**src/rtl/uart_pkg.sv**
```systemverilog
// Shared UART definitions: receiver FSM encoding, oversampling constants and
// default frame geometry, also intended for the companion transmitter.
package uart_pkg;

  typedef enum logic [1:0] {
    IDLE  = 2'b00,
    START = 2'b01,
    DATA  = 2'b10,
    STOP  = 2'b11
  } rx_state_e;

  localparam int unsigned OVERSAMPLE      = 16;
  localparam int unsigned MID_START       = 7;
  localparam int unsigned DBIT_DEFAULT    = 8;
  localparam int unsigned SB_TICK_DEFAULT = 16;

endpackage

```
**src/rtl/uart_rx_if.sv**
```systemverilog
// Byte hand-off between the UART receiver (master) and its consumer (slave):
// holding register, valid/read handshake, end-of-frame pulse and error flags.
interface uart_rx_if #(
  parameter int unsigned DBIT = uart_pkg::DBIT_DEFAULT
);
  logic            rd_en;
  logic [DBIT-1:0] rx_data;
  logic            rx_valid;
  logic            rx_done_tick;
  logic            frame_err;
  logic            overrun_err;

  modport master (
    input  rd_en,
    output rx_data, rx_valid, rx_done_tick, frame_err, overrun_err
  );

  modport slave (
    output rd_en,
    input  rx_data, rx_valid, rx_done_tick, frame_err, overrun_err
  );
endinterface

```
**src/rtl/uart_rx_sync.sv**
```systemverilog
// Two-flop synchroniser for the asynchronous rx line; presets to the idle
// (high) level on reset so no false start bit is seen when reset releases.
module uart_rx_sync (
  input  logic clk,
  input  logic reset,
  input  logic d,
  output logic q
);
  logic [1:0] sync_q, sync_d;

  always_comb sync_d = {sync_q[0], d};

  always_ff @(posedge clk) begin
    if (!reset) sync_q <= '1;
    else        sync_q <= sync_d;
  end

  assign q = sync_q[1];
endmodule

```
**src/rtl/uart_rx.sv**
```systemverilog
// 16x-oversampled UART receiver: mid-bit sampling, LSB-first deserialisation,
// holding register with valid/read handshake and sticky framing/overrun flags.
module uart_rx
  import uart_pkg::*;
#(
  parameter int unsigned DBIT    = DBIT_DEFAULT,
  parameter int unsigned SB_TICK = SB_TICK_DEFAULT
) (
  input  logic       clk_50MHz,
  input  logic       reset,
  input  logic       rx,
  input  logic       tick,
  uart_rx_if.master  bus
);
  localparam int unsigned SW = ($clog2(SB_TICK) > 4) ? $clog2(SB_TICK) : 4;
  localparam int unsigned NW = (DBIT > 1) ? $clog2(DBIT) : 1;

  rx_state_e       state_q, state_d;
  logic [SW-1:0]   s_q, s_d;
  logic [NW-1:0]   n_q, n_d;
  logic [DBIT-1:0] b_q, b_d;
  logic [DBIT-1:0] data_q, data_d;
  logic            valid_q, valid_d;
  logic            ferr_q, ferr_d;
  logic            oerr_q, oerr_d;
  logic            done;
  logic            rx_s;

  uart_rx_sync u_sync (
    .clk   (clk_50MHz),
    .reset (reset),
    .d     (rx),
    .q     (rx_s)
  );

  always_comb begin
    state_d = state_q;
    s_d     = s_q;
    n_d     = n_q;
    b_d     = b_q;
    data_d  = data_q;
    valid_d = valid_q;
    ferr_d  = ferr_q;
    oerr_d  = oerr_q;
    done    = 1'b0;

    if (bus.rd_en && valid_q) begin
      valid_d = 1'b0;
      oerr_d  = 1'b0;
    end

    unique case (state_q)
      IDLE: begin
        if (!rx_s) begin
          state_d = START;
          s_d     = '0;
        end
      end
      START: begin
        if (tick) begin
          if (s_q == SW'(MID_START)) begin
            state_d = rx_s ? IDLE : DATA;
            s_d     = '0;
            n_d     = '0;
          end else begin
            s_d = s_q + SW'(1);
          end
        end
      end
      DATA: begin
        if (tick) begin
          if (s_q == SW'(OVERSAMPLE - 1)) begin
            b_d = {rx_s, b_q[DBIT-1:1]};
            s_d = '0;
            if (n_q == NW'(DBIT - 1)) state_d = STOP;
            else                      n_d = n_q + NW'(1);
          end else begin
            s_d = s_q + SW'(1);
          end
        end
      end
      STOP: begin
        if (tick) begin
          if (s_q == SW'(SB_TICK - 1)) begin
            state_d = IDLE;
            // Gated by reset so a tick arriving during reset never pulses.
            done    = reset;
            if (rx_s) begin
              ferr_d = 1'b0;
              if (valid_q && !bus.rd_en) begin
                oerr_d = 1'b1;
              end else begin
                data_d  = b_q;
                valid_d = 1'b1;
              end
            end else begin
              ferr_d = 1'b1;
            end
          end else begin
            s_d = s_q + SW'(1);
          end
        end
      end
      default: state_d = IDLE;
    endcase
  end

  always_ff @(posedge clk_50MHz) begin
    if (!reset) begin
      state_q <= IDLE;
      s_q     <= '0;
      n_q     <= '0;
      b_q     <= '0;
      data_q  <= '0;
      valid_q <= 1'b0;
      ferr_q  <= 1'b0;
      oerr_q  <= 1'b0;
    end else begin
      state_q <= state_d;
      s_q     <= s_d;
      n_q     <= n_d;
      b_q     <= b_d;
      data_q  <= data_d;
      valid_q <= valid_d;
      ferr_q  <= ferr_d;
      oerr_q  <= oerr_d;
    end
  end

  assign bus.rx_data      = data_q;
  assign bus.rx_valid     = valid_q;
  assign bus.rx_done_tick = done;
  assign bus.frame_err    = ferr_q;
  assign bus.overrun_err  = oerr_q;
endmodule

```
**src/flat_wrapper.sv**
```systemverilog
// flat-port wrapper written by rule: the top's interface ports become plain ports
module uart_rx_flat import uart_pkg::*;
#(
  parameter int unsigned DBIT    = DBIT_DEFAULT,
  parameter int unsigned SB_TICK = SB_TICK_DEFAULT
)
  (clk_50MHz, reset, rx, tick, bus_rd_en, bus_rx_data, bus_rx_valid, bus_rx_done_tick, bus_frame_err, bus_overrun_err);
  uart_rx_if #(.DBIT(DBIT)) bus_i ();
  input  logic clk_50MHz;
  input  logic reset;
  input  logic rx;
  input  logic tick;
  input wire logic [$bits(bus_i.rd_en)-1:0] bus_rd_en;
  output wire logic [$bits(bus_i.rx_data)-1:0] bus_rx_data;
  output wire logic [$bits(bus_i.rx_valid)-1:0] bus_rx_valid;
  output wire logic [$bits(bus_i.rx_done_tick)-1:0] bus_rx_done_tick;
  output wire logic [$bits(bus_i.frame_err)-1:0] bus_frame_err;
  output wire logic [$bits(bus_i.overrun_err)-1:0] bus_overrun_err;
  assign bus_i.rd_en = bus_rd_en;
  assign bus_rx_data = bus_i.rx_data;
  assign bus_rx_valid = bus_i.rx_valid;
  assign bus_rx_done_tick = bus_i.rx_done_tick;
  assign bus_frame_err = bus_i.frame_err;
  assign bus_overrun_err = bus_i.overrun_err;
  uart_rx #(.DBIT(DBIT), .SB_TICK(SB_TICK)) u_core (.clk_50MHz(clk_50MHz), .reset(reset), .rx(rx), .tick(tick), .bus(bus_i));
endmodule
```
**config.mk**
```make
export PLATFORM = ihp-sg13g2
export DESIGN_NAME = uart_rx_flat
export DESIGN_NICKNAME = d
export VERILOG_FILES = /design/src/rtl/uart_pkg.sv /design/src/rtl/uart_rx_if.sv /design/src/rtl/uart_rx_sync.sv /design/src/rtl/uart_rx.sv /design/src/flat_wrapper.sv
export SDC_FILE = /design/constraint.sdc
export NUM_CORES = 1
export LEC_CHECK = 0
export ABC_CLOCK_PERIOD_IN_PS = 1700
export BUFFER_PORTS_ARGS = -buffer_cell sg13g2_buf_2
export CORE_ASPECT_RATIO = 0.8
export CORE_MARGIN = 22
export CORE_UTILIZATION = 47
export CTS_CLUSTER_DIAMETER = 30
export DETAILED_ROUTE_END_ITERATION = 10
export PLACE_DENSITY = 0.68
export SLEW_MARGIN = 0
export SYNTH_ARGS = -nofsm -noshare
export SYNTH_HDL_FRONTEND = slang
export SYNTH_SLANG_ARGS = --single-unit
```
**constraint.sdc**
```tcl
create_clock -name clk_50MHz -period 1.7 [get_ports clk_50MHz]
set_input_delay 0.255 -clock clk_50MHz [delete_from_list [all_inputs] [get_ports clk_50MHz]]
set_output_delay 0.255 -clock clk_50MHz [all_outputs]
set_load 0.005 [all_outputs]
```
# After elaboration in Yosys (flattened, before gate mapping)
# Index checks and enable logic that the tools add are counted.
# Widths: inputs -> output; s select.
# classes
addsub,2
reduce_logical,11
n_eq_ne,16
n_bitwise,1
muxes,40
# ops
cell,n
$mux 4,7
$mux 2,9
$mux 1,16
$pmux 4 s4,1
$mux 3,5
$ne 2x2->1 const B,6
$reduce_and 5->1,2
$ne 2x1->1 const B,4
$pmux 2 s4,1
$reduce_and 8->1,1
$pmux 3 s2,1
$reduce_and 3->1,2
$reduce_and 6->1,1
$add 4x1->4 const B,1
$eq 2x2->1 const B,2
$eq 4x3->1 const B,1
$eq 4x4->1 const B,1
$add 3x1->3 const B,1
$eq 3x3->1 const B,1
$eq 2x1->1 const B,1
$logic_and 1x1->1,2
$logic_not 2->1,1
$reduce_bool 2->1,1
$logic_not 1->1,1
$not 1->1,1
# totals
inputBits,5
regBits,30
output_inout_bits,12
word_cells,79

# Longest topological paths before layout
# Gate-level depths: netlist of run 1.
# depth
depth_word,7
mapped_depth,6
depth_no_buf,4

# Hierarchy
# Synthesis of run 1 repeated with hierarchy kept, for this count alone.
# hier_totals
hier_cells,166
area_unflattened_um2,2705.2
# modules_own_cells
module,area_per_inst_um2,cells_each,n_inst
uart_rx,2581.9,161,1
uart_rx_sync,123.4,5,1

# Worst setup path before layout of run 1
# No wires, ideal clock.
# synth_timing
kind,input to register
startpoint,input port tick
endpoint,register u_core.data_q[3] (netlist: u_core.bus.rx_data[3])
cell_stages,6
t_arrival_ns,0.963
slack_ns,0.611
setup_ns,0.126
path_cell_list,nand4_1 -> buf_4 -> nor4_2 -> buf_8 -> nand2b_1 -> a21oi_1
# synth_via
elab_chain_len,1
# synth_lines
item,line,source
"start, declared",flat_wrapper.sv:12,input logic tick;
$reduce_and 5->1 (no line),--,
"end signal, assigned",uart_rx.sv:123,data_q <= data_d;
"end, declared",uart_rx.sv:22,"logic [DBIT-1:0] data_q, data_d;"
# Every way passes these cells.
# A chain may end at the register's enable or synchronous reset.

# Worst setup path after layout of run 1
# layout_timing
startpoint,register u_core.s_q[0]
endpoint,output port bus_rx_done_tick
# layout_via
elab_chain_len,4
# layout_lines
item,line,source
"start, declared",uart_rx.sv:19,"logic [SW-1:0] s_q, s_d;"
"start signal, assigned",uart_rx.sv:111,s_q <= '0;
"start signal, assigned",uart_rx.sv:120,s_q <= s_d;
$eq 4x4->1,uart_rx.sv:84,if (s_q == SW'(SB_TICK - 1)) begin
$mux 1,uart_rx.sv:84,
$mux 1,uart_rx.sv:83,if (tick) begin
$mux 1,uart_rx.sv:52,unique case (state_q)
"end, declared",flat_wrapper.sv:16,output wire logic [$bits(bus_i.rx_done_tick)-1:0] bus_rx_done_tick;
# Every way passes these cells.

==> impl_metrics.csv, run 1 <==
group,metric,value,unit
run_status,status,"completed",
routing,drc,0,
timing,fin_crit_sh,85.0,%
routing,wl,4.32,mm
worst_setup_path,crit_chain,"nand4_1 > nor3_1 > and2_1 > buf_2",
routing,detailedRoute.firstIterationViolations,50,
synth,ys_seq_elements,30,
worst_setup_path,r2r-end,"u_core.bus.rx_data[1]",
finish,seq_area,0.00147,mm^2
synth,ys.flop_type,"dfrbpq_1",
pwr,ir_drop,4.52,mV
placed_design,routabilityCongestion,0.488,
worst_setup_path,crit_start,"u_core.s_q[0]",
synth,yosysMostFrequentCell,"dfrbpq_1",
worst_setup_path,worstSetupEndpointType,"output port",
timing,drv_fanout,0,
die,nWellTaps,0,
synth,avgSynthCellArea,16.8,um^2
clock_network,h-tree-depth,3,
routing,vias,1205,
timing,slew_violations,0,
worst_setup_path,reg2reg_slack,370,ps
timing,slew_headroom,86.5,%
timing,rsz0062_at_grt,"false",
timing,whs,196,ps
timing,min_period,1450,ps
timing,hold_viol,0,
worst_setup_path,path_max_fanout,6,
pwr,p_leak,149,nW
worst_setup_path,cp-start-kind,"flip-flop",
synth,synth.top_cells.by_area,"dfrbpq_1, a21oi_1, nand2b_1",
global_route,antenna_found_initial,0,
die,dieWidth,128,um
clock_network,cts_tree,"built",
clock_network,clock_path_buffers,2,
synth,synth_top_area_share,55.0,%
worst_setup_path,crit_arrival,1190,ps
worst_setup_path,critical_path_class,"reg -> out",
synth,yosys_warnings,1,
timing,fin_worst_skew,6.47,ps
finish,layout-drive-gt1-share,12.8,%
synth,synth_cell_types,25,
worst_setup_path,crit_required,1440,ps
worst_setup_path,worstSetupPathDepth,4,
global_route,grt_pass1_vias,1264,
finish,area_delta_synth_final,18.7,%
finish,num-fill-cells,307,
worst_setup_path,crit_family,"simple AND/OR/NAND/NOR gates",
routing,avgRoutedWirePerCell,19.7,um
worst_setup_path,critical_path.max_stage_delay,310,ps
synth,netlist_instances,159,
finish,num_antenna_cells,0,
clock_network,clk_pin_slew,40,ps
global_route,grt_max_degree,9,
clock_network,post-cts-setup-buffers,0,
timing,fin_ws,255,ps
finish,num-nets-final,224,
clock_network,cts_made_buffers,9,
finish,multiInputGateArea,0.00107,mm^2
synth,netlist_area,0.00267,mm^2
worst_setup_path,worstRegToRegCells,5,
die,coreArea,0.00540,mm^2
synth,yosysSeqAreaShare,55.0,%
pwr,p_per_area,428,mW/mm^2
timing,setup_violations,0,
routing,via_per_inst,5.50,
pwr,total_power,1.36,mW
worst_setup_path,timing.rr.start,"u_core.s_q[0]",
placed_design,numPortBuffers,16,
die,row_count,17,
synth,yosys-top-cells-count,"dfrbpq_1, a21oi_1, nand2_1",
timing,fmax,0.692,GHz
die,start_util,49.5,%
clock_network,hold_buffers,0,
placed_design,dp_cells,208,
synth,post-synth-top-area-cell,"dfrbpq_1",
clock_network,cts.sinks,30,
placed_design,dpl_worst_slack,285,ps
routing,drt-pass1-iter-count,5,
die,dieArea,0.0143,mm^2
global_route,grt.total_usage,4.72,%
worst_setup_path,crit_path_end,"bus_rx_done_tick",
die,ioPinCount,17,
worst_setup_path,crit_slowest_cell,"nor3_1",
routing,ant_nets,0,
clock_network,cts_resized,0,
timing,setup-tns-final,0,ps
die,die_h,111,um
timing,worstMarginPinSlew,338,ps
worst_hold_path,hp-class,"in -> reg",
global_route,grt_remaining_overflow,0,
clock_network,clock_latency,210,ps
run,maxCapViolCount,0,
finish,final_cells,219,
worst_setup_path,crit_buf_inv,1,
placed_design,hpwlAfterDp,3.19,mm
clock_network,clock-root-buffer,"buf_4",
global_route,grt_pass1_wl,7.39,mm
-- layout by cell type, fill, tap and decap left out --
cell      count
dfrbpq_1     30
tiehi        30
a21oi_1      23
nand2_1      21
nand2b_1     20
buf_2        16
inv_1        12
buf_1        10
buf_4         9
and2_1        7
nor3_1        6
nor2_1        6
nand3_1       5
mux2_1        5
o21ai_1       4
a221oi_1      4
and3_1        3
nor2b_1       2
nand2_2       1
nand4_1       1
a21o_1        1
nor3_2        1
nor4_2        1
or2_1         1
-- power breakdown --
| group | internal [mW] | switching, mW |
|---|---|---|
| registers | 0.956 | 0.00328 |
| clock network | 0.197 | 0.169 |
| logic | 0.00971 | 0.0240 |
-- registers in the layout (all words and copies together), names as in the netlist --
| register | flops |
|---|---|
| u_core.state_q | 2 |
| u_core.bus.overrun_err | 1 |
| u_core.bus.frame_err | 1 |
| u_core.u_sync.sync_q | 2 |
| u_core.s_q | 4 |
| u_core.bus.rx_valid | 1 |
| u_core.b_q | 8 |
| u_core.n_q | 3 |
| u_core.bus.rx_data | 8 |
-- metal layers --
metal	track usage [%]	vias up	wire length, um
Metal3	7.67	16	1970
Metal1	-	645	-
Metal4	0	0	46
Metal5	0	-	0
Metal2	11.7	544	2300
-- how the worst min path moves through the flow --
stage / from / endpoint / slack (ps) / cells after the start
finish: bus_rd_en / u_core.bus.overrun_err / 200 / 2
global route: bus_rd_en / u_core.bus.overrun_err / 180 / 2
CTS: bus_rd_en / u_core.bus.overrun_err / 190 / 2
detailed placement: u_core.u_sync.sync_q[0] / u_core.u_sync.sync_q[1] / 260 / 1
global placement: u_core.u_sync.sync_q[0] / u_core.u_sync.sync_q[1] / 260 / 1
floorplan: u_core.u_sync.sync_q[0] / u_core.u_sync.sync_q[1] / 250 / 1
-- cells by family after synthesis --
group / after synthesis / share of synthesized area, %
AO/OA/AOI/OAI: 32 / 11.8
flip-flops: 30 / 55.0
other: 1 / 0.271
buffers and inverters: 16 / 4.68
AND/OR/NAND/NOR: 75 / 24.9
multiplexers: 5 / 3.39
-- through the flow --
| step | area (um^2) | util (%) |
|---|---|---|
| detailed placement | 3030 | 56.2 |
| finish | 3170 | 58.8 |
| CTS | 3170 | 58.8 |
| global placement | 3030 | 56.2 |
| global route | 3170 | 58.8 |
| floorplan | 2880 | - |
-- final cells by class --
type / instances / share of cell area, %
Clock buffer: 9 / 4.12
Multi-Input combinational cell: 112 / 33.8
Tie cell: 30 / 6.86
Clock inverter: 2 / 0.343
Inverter: 10 / 1.72
Timing Repair Buffer: 26 / 6.86
Sequential cell: 30 / 46.3
Note: power is estimated with default switching activity, not from simulation.
==> run 2, diff against run 1 <==
--- a/config.mk
+++ b/config.mk
@@ -5,7 +5,7 @@
 export SDC_FILE = /design/constraint.sdc
 export NUM_CORES = 1
 export LEC_CHECK = 0
-export ABC_CLOCK_PERIOD_IN_PS = 1700
+export ABC_CLOCK_PERIOD_IN_PS = 1460
 export BUFFER_PORTS_ARGS = -buffer_cell sg13g2_buf_2
 export CORE_ASPECT_RATIO = 0.8
 export CORE_MARGIN = 22
==> constraint.sdc (replaced) <==
create_clock -name clk_50MHz -period 1.46 [get_ports clk_50MHz]
set_input_delay 0.219 -clock clk_50MHz [delete_from_list [all_inputs] [get_ports clk_50MHz]]
set_output_delay 0.219 -clock clk_50MHz [all_outputs]
set_load 0.005 [all_outputs]
==> run 2 against run 1 <==
Net effect: non-clock buffer count shrank 1; register-to-register slack lost 190 ps; core utilization is the same; clock power grew 15%; cell count shrank 0.46%; total power grew 16%; die area is the same; critical endpoint unchanged; largest cell class unchanged; highest routed layer unchanged.
==> impl_metrics.csv, run 2 (same netlist as run 1, synthesis figures left out) <==
group,metric,value,unit
run_status,status,"completed",
global_route,grt_pass1_vias,1235,
die,coreArea,0.00540,mm^2
global_route,antenna_found_initial,0,
finish,num-fill-cells,306,
placed_design,routabilityCongestion,0.492,
clock_network,clock-root-buffer,"buf_4",
pwr,p_switching,0.220,mW
worst_hold_path,min_to,"u_core.u_sync.sync_q[0]",
clock_network,cts.sinks,30,
routing,wl_metal3,1.91,mm
die,ioPinCount,17,
finish,final_cells,218,
global_route,grt_max_degree,9,
die,row_count,17,
pwr,p_seq_share,71.0,%
timing,setup-tns-final,0,ps
worst_setup_path,cp-start-kind,"flip-flop",
worst_hold_path,worstHoldPathCells,2,
worst_setup_path,critical_path_class,"reg -> out",
worst_setup_path,crit_required,1240,ps
worst_setup_path,r2r-end,"u_core.b_q[0]",
worst_setup_path,worstRegToRegCells,6,
routing,via_per_inst,5.40,
pwr,p_leak,146,nW
worst_setup_path,worstSetupEndpointType,"output port",
timing,worstMarginPinSlew,229,ps
die,dieArea,0.0143,mm^2
pwr,p_per_area,496,mW/mm^2
clock_network,cts_made_buffers,9,
pwr,total_power,1.57,mW
placed_design,dpl-instance-area,0.00302,mm^2
finish,layout-drive-gt1-share,13.3,%
timing,slew_violations,0,
worst_hold_path,hp-class,"in -> reg",
worst_hold_path,holdCritStartpoint,"rx",
routing,wl,4.13,mm
worst_setup_path,path_max_fanout,6,
timing,fmax,0.773,GHz
timing,min_period,1290,ps
finish,num-nets-final,223,
routing,drt-pass1-iter-count,4,
placed_design,dp_cells,207,
clock_network,clock_path_buffers,2,
timing,fin_worst_skew,4.37,ps
clock_network,h-tree-depth,3,
timing,slew_headroom,90.9,%
die,nWellTaps,0,
timing,drv_fanout,0,
routing,wl_metal4,54,um
pwr,clock_power_share,26.6,%
timing,whs,161,ps
pwr,ir_drop,2.56,mV
finish,fin_util,58.8,%
worst_setup_path,crit_arrival,1080,ps
pwr,intPower,1.35,mW
worst_setup_path,reg2reg_slack,180,ps
clock_network,clk_pin_slew,40,ps
finish,area_delta_synth_final,18.7,%
global_route,grt.total_usage,4.50,%
routing,ant_nets,0,
global_route,grt_pass1_wl,6.91,mm
placed_design,dpl_worst_slack,150,ps
pwr,combPwrFrac,2.4,%
run,maxCapViolCount,0,
timing,setup_violations,0,
timing,rsz0062_at_grt,"false",
global_route,grt_remaining_overflow,0,
routing,drc,0,
finish,num_antenna_cells,0,
die,start_util,49.5,%
placed_design,hpwlAfterDp,3.17,mm
finish,stdcell_area,0.00317,mm^2
timing,fin_ws,166,ps
clock_network,hold_buffers,0,
die,die_h,111,um
routing,vias,1177,
pwr,switching_share,14.0,%
clock_network,clock_latency,220,ps
routing,detailedRoute.firstIterationViolations,39,
die,dieWidth,128,um
timing,fin_crit_sh,88.6,%
clock_network,cts_tree,"built",
routing,avgRoutedWirePerCell,18.9,um
routing,metal2_length,2.16,mm
clock_network,post-cts-setup-buffers,0,
worst_setup_path,timing.rr.start,"u_core.s_q[0]",
finish,mostFrequentLayoutCells,"dfrbpq_1, tiehi, a21oi_1",
placed_design,numPortBuffers,16,
timing,hold_viol,0,
## run 2: changes by cell type in the layout (fill, tap and decap cells not counted), sizes merged
cell / previous run / this run
buf: 35 / 34
## run 2: cell type report
type	count	area, um^2	area share [%]
inverters	10	54.4	1.72
tie cells	30	218	6.86
repair buffers	25	210	6.63
clock inverters	2	10.9	0.343
multi-input cells	112	1080	34.0
clock buffers	9	131	4.12
flip-flops and latches	30	1470	46.3
## run 2: metal layers
layer | vias to the layer above | share of wire, % | GRT usage (%)
Metal1 | 649 | - | -
Metal5 | - | 0 | 0
Metal4 | 0 | 1.3 | 0
Metal3 | 10 | 46 | 7.74
Metal2 | 518 | 52 | 10.6
## run 2: worst max path at each step
stage,from,end,slack (ps),depth (start not counted)
after floorplan,tick,u_core.bus.rx_data[3],410,6
after global placement,tick,u_core.b_q[4],170,7
after detailed placement,tick,u_core.b_q[0],150,7
after CTS,u_core.s_q[0],bus_rx_done_tick,40,4
after global routing,u_core.s_q[0],bus_rx_done_tick,40,4
final,u_core.s_q[0],bus_rx_done_tick,170,4
## run 2: what timing repair did
item,in CTS,in global routing
resized for setup,0,1
endpoints found under the hold margin,0,0
endpoints found under the setup margin,0,1
## run 2: worst max-delay path: stages (launching register included)
cell and delay (ps):
dfrbpq_1 230, nand4_1 240, nor3_2 190, and2_1 130, buf_2 70
## run 2: power by group through the flow
stage / clock network (mW) / logic, mW / registers, mW
finish: 0.418 / 0.0385 / 1.12
global route: 0.468 / 0.0444 / 1.12
CTS: 0.434 / 0.0370 / 1.12
detailed placement: 0 / 0.0369 / 1.13
global placement: 0 / 0.0359 / 1.13
floorplan: 0 / 0.0268 / 1.13
